**config.mk**
```make
export PLATFORM = asap7
export DESIGN_NAME = shift_universal_register
export DESIGN_NICKNAME = d
export VERILOG_FILES = /design/src/rtl/shift_universal_register.sv
export SDC_FILE = /design/constraint.sdc
export NUM_CORES = 1
export LEC_CHECK = 0
export ABC_AREA = 1
export ABC_CLOCK_PERIOD_IN_PS = 228
export BUFFER_PORTS_ARGS = -buffer_cell BUFx2_ASAP7_75t_R
export CORE_UTILIZATION = 35
export CORNER = WC
export DETAILED_ROUTE_END_ITERATION = 16
export PLACE_DENSITY_LB_ADDON = 0.25
export RECOVER_POWER = 50
export SYNTH_ARGS = -nofsm -noshare
export SYNTH_HDL_FRONTEND = slang
export SYNTH_SLANG_ARGS = --single-unit
```
**constraint.sdc**
```tcl
# times in ps, capacitances in fF
create_clock -name clk -period 228 [get_ports clk]
set_input_delay 11.4 -clock clk [delete_from_list [all_inputs] [get_ports clk]]
set_output_delay 11.4 -clock clk [all_outputs]
set_load 1 [all_outputs]
```
**src/rtl/shift_universal_register.sv**
```systemverilog
// Universal shift register: hold, shift, rotate, arithmetic shift,
// load and clear, with a per-frame shift counter and done pulse.
module shift_universal_register #(
  parameter int               WIDTH       = 8,
  parameter logic [WIDTH-1:0] RESET_VALUE = '0
) (
  input  logic                     clk,
  input  logic                     rst,
  input  logic                     en,
  input  logic [2:0]               mode,
  input  logic                     si,
  input  logic [WIDTH-1:0]         pi,
  output logic [WIDTH-1:0]         po,
  output logic                     so_msb,
  output logic                     so_lsb,
  output logic [$clog2(WIDTH)-1:0] bit_cnt,
  output logic                     frame_done
);

  localparam int CW = $clog2(WIDTH);

  typedef enum logic [2:0] {
    M_HOLD  = 3'b000,
    M_SHL   = 3'b001,
    M_SHR   = 3'b010,
    M_ROL   = 3'b011,
    M_ROR   = 3'b100,
    M_ASR   = 3'b101,
    M_LOAD  = 3'b110,
    M_CLEAR = 3'b111
  } mode_e;

  mode_e            op;
  logic [WIDTH-1:0] po_nxt;
  logic             is_shift;
  logic             is_restart;
  logic             last;

  assign op     = mode_e'(mode);
  assign so_msb = po[WIDTH-1];
  assign so_lsb = po[0];
  assign last   = (bit_cnt == CW'(WIDTH - 1));

  always_comb begin
    po_nxt     = po;
    is_shift   = 1'b0;
    is_restart = 1'b0;
    unique case (op)
      M_HOLD: po_nxt = po;
      M_SHL: begin
        po_nxt   = {po[WIDTH-2:0], si};
        is_shift = 1'b1;
      end
      M_SHR: begin
        po_nxt   = {si, po[WIDTH-1:1]};
        is_shift = 1'b1;
      end
      M_ROL: begin
        po_nxt   = {po[WIDTH-2:0], po[WIDTH-1]};
        is_shift = 1'b1;
      end
      M_ROR: begin
        po_nxt   = {po[0], po[WIDTH-1:1]};
        is_shift = 1'b1;
      end
      M_ASR: begin
        po_nxt   = {po[WIDTH-1], po[WIDTH-1:1]};
        is_shift = 1'b1;
      end
      M_LOAD: begin
        po_nxt     = pi;
        is_restart = 1'b1;
      end
      M_CLEAR: begin
        po_nxt     = RESET_VALUE;
        is_restart = 1'b1;
      end
    endcase
  end

  // frame_done defaults low each edge so it only ever pulses
  always_ff @(posedge clk) begin
    if (rst) begin
      po         <= RESET_VALUE;
      bit_cnt    <= '0;
      frame_done <= 1'b0;
    end else begin
      frame_done <= 1'b0;
      if (en) begin
        po <= po_nxt;
        if (is_shift) begin
          if (last) begin
            bit_cnt    <= '0;
            frame_done <= 1'b1;
          end else begin
            bit_cnt <= bit_cnt + 1'b1;
          end
        end else if (is_restart) begin
          bit_cnt <= '0;
        end
      end
    end
  end

endmodule

```
# ---- Word level (Yosys, flattened, before mapping)
# Cells that the tools add are included.
dict set report word_totals {
  inputBits 15
  register_bits 12
  out_inout_bits 14
}
dict set report op_classes {
  bitwise 4
  muxes 7
  addsub 1
  eq_ne 8
  reduce_logical 8
}
# cell count
set op_table {}
lappend op_table {{$pmux W8 S7} 1}
lappend op_table {{$eq A3 B3 Y1 const B} 5}
lappend op_table {{$mux W3} 3}
lappend op_table {{$eq A3 B2 Y1 const B} 2}
lappend op_table {{$reduce_or A5 Y1} 1}
lappend op_table {{$not A1 Y1} 4}
lappend op_table {{$reduce_and A2 Y1} 2}
lappend op_table {{$add A3 B1 Y3 const B} 1}
lappend op_table {{$eq A3 B1 Y1 const B} 1}
lappend op_table {{$logic_not A3 Y1} 1}
lappend op_table {{$mux W1} 3}
lappend op_table {{$reduce_and A3 Y1} 1}
lappend op_table {{$reduce_or A3 Y1} 1}
lappend op_table {{$reduce_bool A2 Y1} 1}
lappend op_table {{$reduce_or A2 Y1} 1}

# ---- Logic depth before layout (Yosys ltp)
# Gate-level depths: netlist of run 1.
dict set report depth {
  ltp_word 5
  mapped_depth 7
}

# ---- Worst setup path before layout of run 1
# OpenSTA, ideal clock, no wires.
dict set report synth_timing {
  kind {in2reg}
  start {in mode[0]}
  end {reg po[2]}
  n_path_buf 2
  required_time_ps 198.0
  arrival_ps 206.8
  stages 7
  setup_slack_ps -8.8
  path_cell_list {BUFx12f -> NOR2x2 -> AOI21x1 -> INVx4 -> BUFx12f -> AO21x1 -> AOI21x1}
}
dict set report synth_between {
  elab_chain_len 3
  word_cells_on_any_way 11
  classes_between {eq/ne: 7; mux: 1; bitwise: 1; reduce/logical: 2}
}
# element line_no
set synth_lines {}
lappend synth_lines {{start: declaration} 10} ;# input logic [2:0] mode,
lappend synth_lines {{parallel branches: the longest is 3 deep, another holds $pmux W8 S7} n/a}
lappend synth_lines {{end signal: assignment} 90} ;# po <= po_nxt;
lappend synth_lines {{end: declaration} 13} ;# output logic [WIDTH-1:0] po,
# Several ways; the timed one is not identified.
# A chain may end at the register's enable or synchronous reset.

# ---- Worst setup path after layout of run 1
dict set report layout_timing {
  start {reg po[4]}
  end {out po[4]}
}
# No word-level cell between the ends.

==> metrics.md, run 1 <==
| Metric | Value |
|---|---|
| Status | finished, violations left |
| Failing checks | negative setup slack |
| First-pass GRT wire length | 508 um |
| Post-DP HPWL | 217 um |
| CTS tree | done |
| Standard-cell rows | 22 |
| Slowest stage delay, CP | 89 ps |
| Final antenna-violating net count | 0 |
| Clock skew after layout | 4.41 ps |
| CP Cell Sequence | INVx1, BUFx3, BUFx6f |
| Mapped Area | 13.3 um^2 |
| Die Y-Extent | 8.16 um |
| Tmin final | 244 ps |
| Final nets | 208 |
| Critical path fanouts, max | 2 |
| Total grt overflow | 0 |
| Yosys warns | 1 |
| DP Area | 17.3 um^2 |
| Adder-cell area share of the yosys netlist | 0% |
| Slew HR | 71.0% |
| Pwr dens | 7070 nW/um^2 |
| Placer Congestion | 0.465 |
| Post-route DRC | 0 |
| Most area-consuming cells after synthesis | DFFHQNx1, NAND2x1, AOI21x1, AOI211x1, AO21x1 |
| Final instance area | 20.8 um^2 |
| Vias in the first global route | 1237 |
| Total Wirelength | 300 um |
| Largest net degree at the start of global routing | 15 |
| Period Utilization, post-route | 107% |
| Compound-Gate Fraction of Synth Area | 25.7% |
| WP data required | 217 ps |
| Wire length per cell | 1.27 um |
| Core Area | 36.2 um^2 |
| WS Path Type | flip-flop to output pin |
| Final hold violations | 0 |
| CTS Sinks | 12 |
| Seq/Total Area, Yosys | 26.3% |
| Actual slew at the worst max-slew pin | 93.0 ps |
| CTS Buf Count | 3 |
| Clock buffer depth | 2 |
| VDD IR max | 0.00218 V |
| Distinct cells, synth | 18 |
| Clk slew on worst S/H paths | 40 ps |
| Crit path launch type | flip-flop |
| Max_cap viols | 0 |
| Share of layout cells above drive strength 1 | 50.5% |
| Simple-Gate Fraction of Synth Area | 32.4% |
| R2R Setup Slk | -15 ps |
| Port Buffers | 28 |
| Setup violators final | 17 |
| Number of diodes | 0 |
| Commonest non-fill, non-tap cell in the layout | BUFx2 |
| Slowest library cell on the worst path | DFFHQNx1 |
| XOR/XNOR Fraction of Synth Area | 0% |
| Boundary Pins | 29 |
| Worst setup margin | -16.0 ps |
| Die width | 8.16 um |
| HP Class | primary input to flip-flop |
| Largest family of logic cells by synthesized area | simple AND/OR/NAND/NOR gates |
| Top cell type's share of synthesized area | 26.3% |
| DR iter-0 viols | 10 |
| RSZ-0062 raised after global routing | true |
| Non-Filler Instances | 236 |
| Clock latency at the later pin of the worst-skew pair | 63 ps |
| Post-Syn Nets | 129 |
| CP Capture Type | output pin |
| H-tree Lvls | 1 |
| Clock Tree Root | BUFx2 |
| Vias | 1209 |
| Cells after synthesis | 114 |
| All-Layer GR Usage | 6.09% |
| Via density | 5.12 |
| CP arrival | 233 ps |
| Buf/Inv on CP | 3 |
| Final max-slew violation count | 0 |
| Leak | 281 nW |
| Fmax | 4.10 GHz |
| Layout Area Growth over Synthesis | 56.3% |
| Pre-Repair DR Iteration Count | 3 |
| Post-Route Utilization | 57.3% |
| Post-synthesis register bit count | 12 |
| Initial Util | 36.6% |
| Delay-heaviest family, CP | flip-flops |
| Die ar. | 66.6 um^2 |
| Placed Cells | 202 |
| Most frequent cells in the layout | BUFx2, BUFx3, NAND2x1, INVx1, DFFHQNx1 |
| Synth area leader | DFFHQNx1 |
| Avg Inst Size Synth | 0.117 um^2 |
==> through the flow <==
| step | setup WS (ps) | setup TNS [ps] | power (mW) | hold WS, ps |
|---|---|---|---|---|
| after floorplan | -7.47 | -7.47 | 0.0857 | 15.6 |
| after global placement | -17.1 | -134 | 0.0982 | 45.7 |
| after detailed placement | -18.4 | -147 | 0.0985 | 45.8 |
| after CTS | -14.9 | -150 | 0.146 | 0.820 |
| after global routing | -27.7 | -361 | 0.152 | 3.64 |
| final | -16.0 | -176 | 0.147 | 3.54 |
==> what timing repair did <==
| item | in CTS | in global routing |
|---|---|---|
| setup buffers | 19 | 3 |
| pin swaps | 14 | 1 |
| hold buffers | 8 | 0 |
| resized for setup | 38 | 2 |
| endpoints found under the hold margin | 7 | 0 |
| setup endpoints to repair | 13 | 22 |
==> cells in the mapped netlist <==
cell type,instances
NAND2x1,18
OAI21x1,1
AOI21x1,11
AOI211x1,6
INVx5,1
NOR2x2,2
NOR2x1,9
NOR3x1,2
AND4x1,1
AO21x1,11
AND3x1,8
INVx4,1
BUFx5,1
INVx1,19
BUFx2,2
BUFx12f,3
AND2x2,6
DFFHQNx1,12
==> tightest hold or removal path, stage by stage <==
cell and delay [ps]:
BUFx2 37, AO21x1 31, AOI21x1 11
==> layer usage <==
layer	GRT usage (%)	part of all wire, %	wire [um]	up-vias
M6	0	0	0	0
M1	-	-	-	517
M2	12.0	38	114	616
M5	2.99	6.0	18	0
M4	2.48	7.3	22	20
M3	12.3	48	144	56
M7	0	0	0	-
==> layout make-up <==
type,count,area [um^2]
Fill cell,205,15.5
Multi-Input combinational cell,75,7.71
Timing Repair Buffer,80,6.87
Sequential cell,12,3.50
Tap cell,44,1.28
Inverter,21,1.06
Clock buffer,4,0.335
==> power breakdown <==
group | switching (mW) | total [mW] | leakage [nW] | internal, mW
registers | 0.00182 | 0.0547 | 32.7 | 0.0528
logic | 0.0254 | 0.0572 | 244 | 0.0315
clock network | 0.0181 | 0.0349 | 4.71 | 0.0167
total | 0.0454 | 0.147 | 281 | 0.101
==> flip-flops by register name, summed over array words and instances, names as in the netlist <==
register and cells:
bit_cnt 3, frame_done 1, po 8
==> cell families (layout without fill, tap and decap cells) <==
kind of cell,count (synthesis),count (layout)
compound gates,29,29
flops,12,12
simple gates,46,46
buf+inv,27,105
==> final timing paths <==
| check | startpoint | end | cells past startpoint |
|---|---|---|---|
| setup / recovery | po[4] | po[4] | 3 |
| hold / removal | rst | po[5] | 3 |
| setup reg to reg | po[6] | po[7] | 6 |
| hold reg to reg | po[5] | po[5] | 2 |
Power figures use the tool's default switching activity.
==> run 2: changes to the inputs <==
--- a/config.mk
+++ b/config.mk
@@ -6,7 +6,7 @@
 export NUM_CORES = 1
 export LEC_CHECK = 0
 export ABC_AREA = 1
-export ABC_CLOCK_PERIOD_IN_PS = 228
+export ABC_CLOCK_PERIOD_IN_PS = 250
 export BUFFER_PORTS_ARGS = -buffer_cell BUFx2_ASAP7_75t_R
 export CORE_UTILIZATION = 35
 export CORNER = WC
==> constraint.sdc (replaced) <==
# times in ps, capacitances in fF
create_clock -name clk -period 250 [get_ports clk]
set_input_delay 12.5 -clock clk [delete_from_list [all_inputs] [get_ports clk]]
set_output_delay 12.5 -clock clk [all_outputs]
set_load 1 [all_outputs]
==> run 2 against run 1 <==
Against the previous run: critical path depth grew 3; sequential cell count unchanged; core utilization decreased by 8.4 points; power down 19%; clock-buffer cell count unchanged; routed wire length fell by 15%; the run now ends clean; global-route usage fell by 0.97 points.
==> metrics.md, run 2 (synthesis results as in run 1) <==
| Metric | Value |
|---|---|
| All-Layer GR Usage | 5.13% |
| Die ar. | 66.6 um^2 |
| Share of layout cells above drive strength 1 | 40.4% |
| Vias | 1045 |
| Pre-Repair DR Iteration Count | 4 |
| Clock skew after layout | 3.75 ps |
| Post-Route Utilization | 48.8% |
| Pwr dens | 6740 nW/um^2 |
| Clock buffer depth | 2 |
| Total grt overflow | 0 |
| Hold endpoint | po[5] |
| Number of diodes | 0 |
| Actual slew at the worst max-slew pin | 99.7 ps |
| Clk slew on worst S/H paths | 38 ps |
| Tmin final | 245 ps |
| Placer Congestion | 0.465 |
| Max reg flops | 8 |
| Leak | 202 nW |
| R2R Path Start | po[6] |
| Largest net degree at the start of global routing | 14 |
| Via density | 5.10 |
| CTS tree | done |
| Biggest register | po |
| Total Wirelength | 254 um |
| Power, Total | 119 uW |
| Final max-slew violation count | 0 |
| Status | finished clean |
| WP data required | 291 ps |
| VDD IR max | 0.00176 V |
| H-tree Lvls | 1 |
| Most frequent cells in the layout | BUFx2, NAND2x1, INVx1, DFFHQNx1 |
| Core Area | 36.2 um^2 |
| Hold Path Stages | 3 |
| Post-route DRC | 0 |
| Reg2reg path depth | 6 |
| R2R Setup Slk | 5 ps |
| Post-DP HPWL | 208 um |
| Number of fill cells | 213 |
| Period Utilization, post-route | 97.9% |
| Slew HR | 68.8% |
| RSZ-0062 raised after global routing | true |
| Clock Tree Root | BUFx2 |
| Die Y-Extent | 8.16 um |
| Largest registers | po: 8 flops, bit_cnt: 3 flops, frame_done: 1 flops |
| Setup violators final | 0 |
| HP Start | rst |
| First-pass GRT wire length | 432 um |
| Critical path fanouts, max | 2 |
| Vias in the first global route | 1084 |
| Fmax | 4.09 GHz |
| Final nets | 177 |
| Max_cap viols | 0 |
| Commonest non-fill, non-tap cell in the layout | BUFx2 |
| CP Capture Type | flip-flop |
| Final antenna-violating net count | 0 |
| Pre-CTS WS | 2.97 ps |
| Crit path launch type | flip-flop |
| DR iter-0 viols | 14 |
| CTS Sinks | 12 |
| Layout Area Growth over Synthesis | 33.3% |
| Clock latency at the later pin of the worst-skew pair | 61 ps |
| Initial Util | 36.6% |
| CP arrival | 286 ps |
| Worst r2r dst | po[7] |
| Worst setup margin | 5.22 ps |
| Wire length per cell | 1.24 um |
| Standard-cell rows | 22 |
| Final hold violations | 0 |
| CTS Buf Count | 3 |
| Port Buffers | 28 |
| WS Path Type | flip-flop to flip-flop |
| Die width | 8.16 um |
| Boundary Pins | 29 |
| HP Class | primary input to flip-flop |
==> run 2: changes by cell type in the layout (fill, tap and decap cells not counted) <==
cell / delta
BUFx6f: -7
BUFx2: -5
INVx1: +1
BUFx3: -19
INVx2: -1
==> run 2: layout make-up <==
cell class	instances	area, um^2	share of cell area (%)
sequential	12	3.50	19.8
tap	44	1.28	7.25
timing repair buffer	49	3.82	21.6
clock buffer	4	0.335	1.89
inverter	21	1.05	5.93
multi-input combinational	75	7.71	43.6
==> run 2: layer usage <==
metal | track usage, % | up-vias | routed length, um
M1 | - | 455 | -
M7 | 0 | - | 0
M4 | 2.41 | 19 | 22
M2 | 10.3 | 519 | 98
M6 | 0 | 0 | 0
M3 | 9.64 | 52 | 116
M5 | 2.99 | 0 | 18
==> run 2: critical path, stage by stage (launching register included) <==
cell,delay (ps)
DFFHQNx1,88
INVx1,25
BUFx2,32
NAND2x1,15
NAND2x1,23
NOR3x1,22
AOI21x1,19
==> run 2: what timing repair did <==
item | 4_1_cts | 5_1_grt
resized for setup | 1 | 4
hold buffers | 8 | 0
setup endpoints to repair | 4 | 4
endpoints found under the hold margin | 7 | 0
setup buffers | 2 | 1
pin swaps | 0 | 1
cloned | 0 | 0
==> run 2: worst max-delay path by stage <==
stage | slack (ps) | to | depth (start not counted) | from
floorplan | 12 | po[2] | 7 | mode[0]
global placement | 7 | bit_cnt[1] | 7 | mode[2]
detailed placement | 3 | bit_cnt[1] | 7 | mode[2]
CTS | 0.2 | po[5] | 5 | po[4]
global route | -4 | po[7] | 6 | po[6]
finish | 5 | po[7] | 6 | po[6]
==> run 2: power by group <==
part | internal (mW) | switching (mW)
clock network | 0.0152 | 0.0160
logic | 0.0178 | 0.0198
registers | 0.0482 | 0.00196
total | 0.0813 | 0.0378
==> run 2: metrics by stage <==
stage	instance area (um^2)	hold slack (ps)	TNS, ps	instances
floorplan	13.3	16.7	0	114
global placement	16.6	46.8	0	192
detailed placement	16.6	47.0	0	192
CTS	17.6	2.04	0	205
global route	17.7	3.28	-3.87	205
finish	17.7	1.57	0	205
==> run 3: changes to the inputs <==
==> constraint.sdc (replaced) <==
# times in ps, capacitances in fF
create_clock -name clk -period 250 [get_ports clk]
set_input_delay 12.5 -clock clk [delete_from_list [all_inputs] [get_ports clk]]
set_output_delay 12.5 -clock clk [all_outputs]
set_load 0.5 [all_outputs]
==> run 3 against run 2 <==
Against the previous run: non-clock buffer count fell by 1; via count decreased by 1.3%; fmax rose by 1.0%; combinational power is 4% lower; worst setup slack improved by 2.5 ps; final cell count fell by 0.49%; register-to-register slack better by 3 ps; clock power is essentially flat; critical path type is now flip-flop to output pin; largest cell class unchanged; highest routed layer unchanged.
==> metrics.md, run 3 (synthesis results as in run 1) <==
| Metric | Value |
|---|---|
| Placer Congestion | 0.465 |
| Final antenna-violating net count | 0 |
| DR iter-0 viols | 13 |
| Leak | 199 nW |
| Fin Setup TNS | 0 ps |
| Power, Total | 118 uW |
| RSZ-0062 raised after global routing | true |
| Setup violators final | 0 |
| Pwr dens | 6720 nW/um^2 |
| Die Y-Extent | 8.16 um |
| Register area | 3.50 um^2 |
| H-tree Lvls | 1 |
| Total Wirelength | 252 um |
| CP Launch Point | po[6] |
| Actual slew at the worst max-slew pin | 99.3 ps |
| Net Sw Frac | 31.3% |
| Largest net degree at the start of global routing | 14 |
| Boundary Pins | 29 |
| HP Class | primary input to flip-flop |
| Clk slew on worst S/H paths | 39 ps |
| Max_cap viols | 0 |
| Biggest register | po |
| Port Buffers | 28 |
| CTS Buf Count | 3 |
| CTS Sinks | 12 |
| Die ar. | 66.6 um^2 |
| Net Sw Power | 37.0 uW |
| Final nets | 176 |
| Largest registers | po: 8 flops, bit_cnt: 3 flops, frame_done: 1 flops |
| Vias in the first global route | 1084 |
| CP arrival | 230 ps |
| Fmax | 4.13 GHz |
| Area occupied by multi-input gates | 7.71 um^2 |
| CP Capture Type | output pin |
| Pre-Repair DR Iteration Count | 4 |
| Combinational share of power | 30.9% |
| Most frequent cells in the layout | BUFx2, INVx1, NAND2x1, DFFHQNx1 |
| Status | finished clean |
| First-pass GRT wire length | 434 um |
| Clock latency at the later pin of the worst-skew pair | 61 ps |
| Core Area | 36.2 um^2 |
| Post-route DRC | 0 |
| CP Cell Sequence | INVx1, BUFx3, BUFx3 |
| All-Layer GR Usage | 5.14% |
| Layout Area Growth over Synthesis | 32.3% |
| Period Utilization, post-route | 96.9% |
| Die width | 8.16 um |
| Final Hold Slack | 1.26 ps |
| Post-DP HPWL | 208 um |
| VDD IR max | 0.00176 V |
| HP Start | rst |
| Crit path launch type | flip-flop |
| Slowest library cell on the worst path | DFFHQNx1 |
| Final hold violations | 0 |
| Critical path fanouts, max | 2 |
| WP data required | 238 ps |
| Share of layout cells above drive strength 1 | 39.4% |
| CTS tree | done |
| Clock buffer depth | 2 |
| Number of diodes | 0 |
| Tmin final | 242 ps |
| R2R Path Start | po[6] |
| Slew HR | 69.0% |
| Final max-slew violation count | 0 |
| Clock Tree Root | BUFx2 |
| Via density | 5.05 |
| Vias | 1031 |
| Commonest non-fill, non-tap cell in the layout | BUFx2 |
| WS Path Type | flip-flop to output pin |
| Number of fill cells | 213 |
| Max reg flops | 8 |
| Internal power | 80.9 uW |
| Slowest stage delay, CP | 89 ps |
| Initial Util | 36.6% |
| Clock group share of total power | 26.7% |
| Total grt overflow | 0 |
| Sequential Power Share | 42.5% |
| Standard-cell rows | 22 |
| Wire length per cell | 1.24 um |
| Critical Path Most Common Cell | BUFx3 |
| Clock skew after layout | 4.07 ps |
run 3: changes by cell type in the layout (fill, tap and decap cells not counted), sizes merged:
cell	delta
BUF	-1
run 3: power groups by stage:
| stage | sequential, mW | combinational, mW | clock, mW |
|---|---|---|---|
| 2_1_floorplan | 0.0515 | 0.0259 | 0 |
| 3_3_place_gp | 0.0517 | 0.0348 | 0 |
| 3_5_place_dp | 0.0518 | 0.0350 | 0 |
| 4_1_cts | 0.0501 | 0.0370 | 0.0320 |
| 5_1_grt | 0.0502 | 0.0387 | 0.0336 |
| 6_report | 0.0501 | 0.0364 | 0.0315 |
run 3: repair_timing:
action,CTS,global route
hold buffers,8,0
pin swaps,0,1
resized for setup,1,2
endpoints found under the hold margin,7,0
setup buffers,1,1
setup endpoints to repair,3,4
run 3: final cells by class:
type                    count  area share (%)
well taps                  44            7.30
repair buffers             48            21.1
multi-input cells          75            43.9
flip-flops and latches     12            19.9
clock buffers               4            1.91
inverters                  21            5.89
run 3: metrics by stage:
stage | utilization [%] | instance area [um^2] | worst slack [ps] | instances
after detailed placement | 45.8 | 16.6 | 2.97 | 192
after global routing | 48.5 | 17.6 | -1.68 | 204
after global placement | 45.8 | 16.6 | 6.57 | 192
after floorplan | - | 13.3 | 12.1 | 114
final | 48.5 | 17.6 | 7.72 | 204
after CTS | 48.6 | 17.6 | 0.853 | 205
run 3: path summary, 6_finish.rpt:
path | cells after the start | end | slack [ps]
setup reg to reg | 6 | po[7] | 8
hold reg to reg | 2 | po[2] | 99
setup / recovery | 3 | po[6] | 8
hold / removal | 3 | po[5] | 1
run 3: routing by layer:
layer	global-route usage, %	part of all wire (%)	wire, um	up-vias
M3	9.59	45	113	53
M5	2.99	7.1	18	0
M2	10.4	39	98	506
M7	0	0	0	-
M6	0	0	0	0
M4	2.41	8.3	21	19
M1	-	-	-	453
run 3: critical path: cells and delay by family (launching register included):
family	cells	cell delay (ps)
buffers and inverters	3	80
flip-flops	1	89
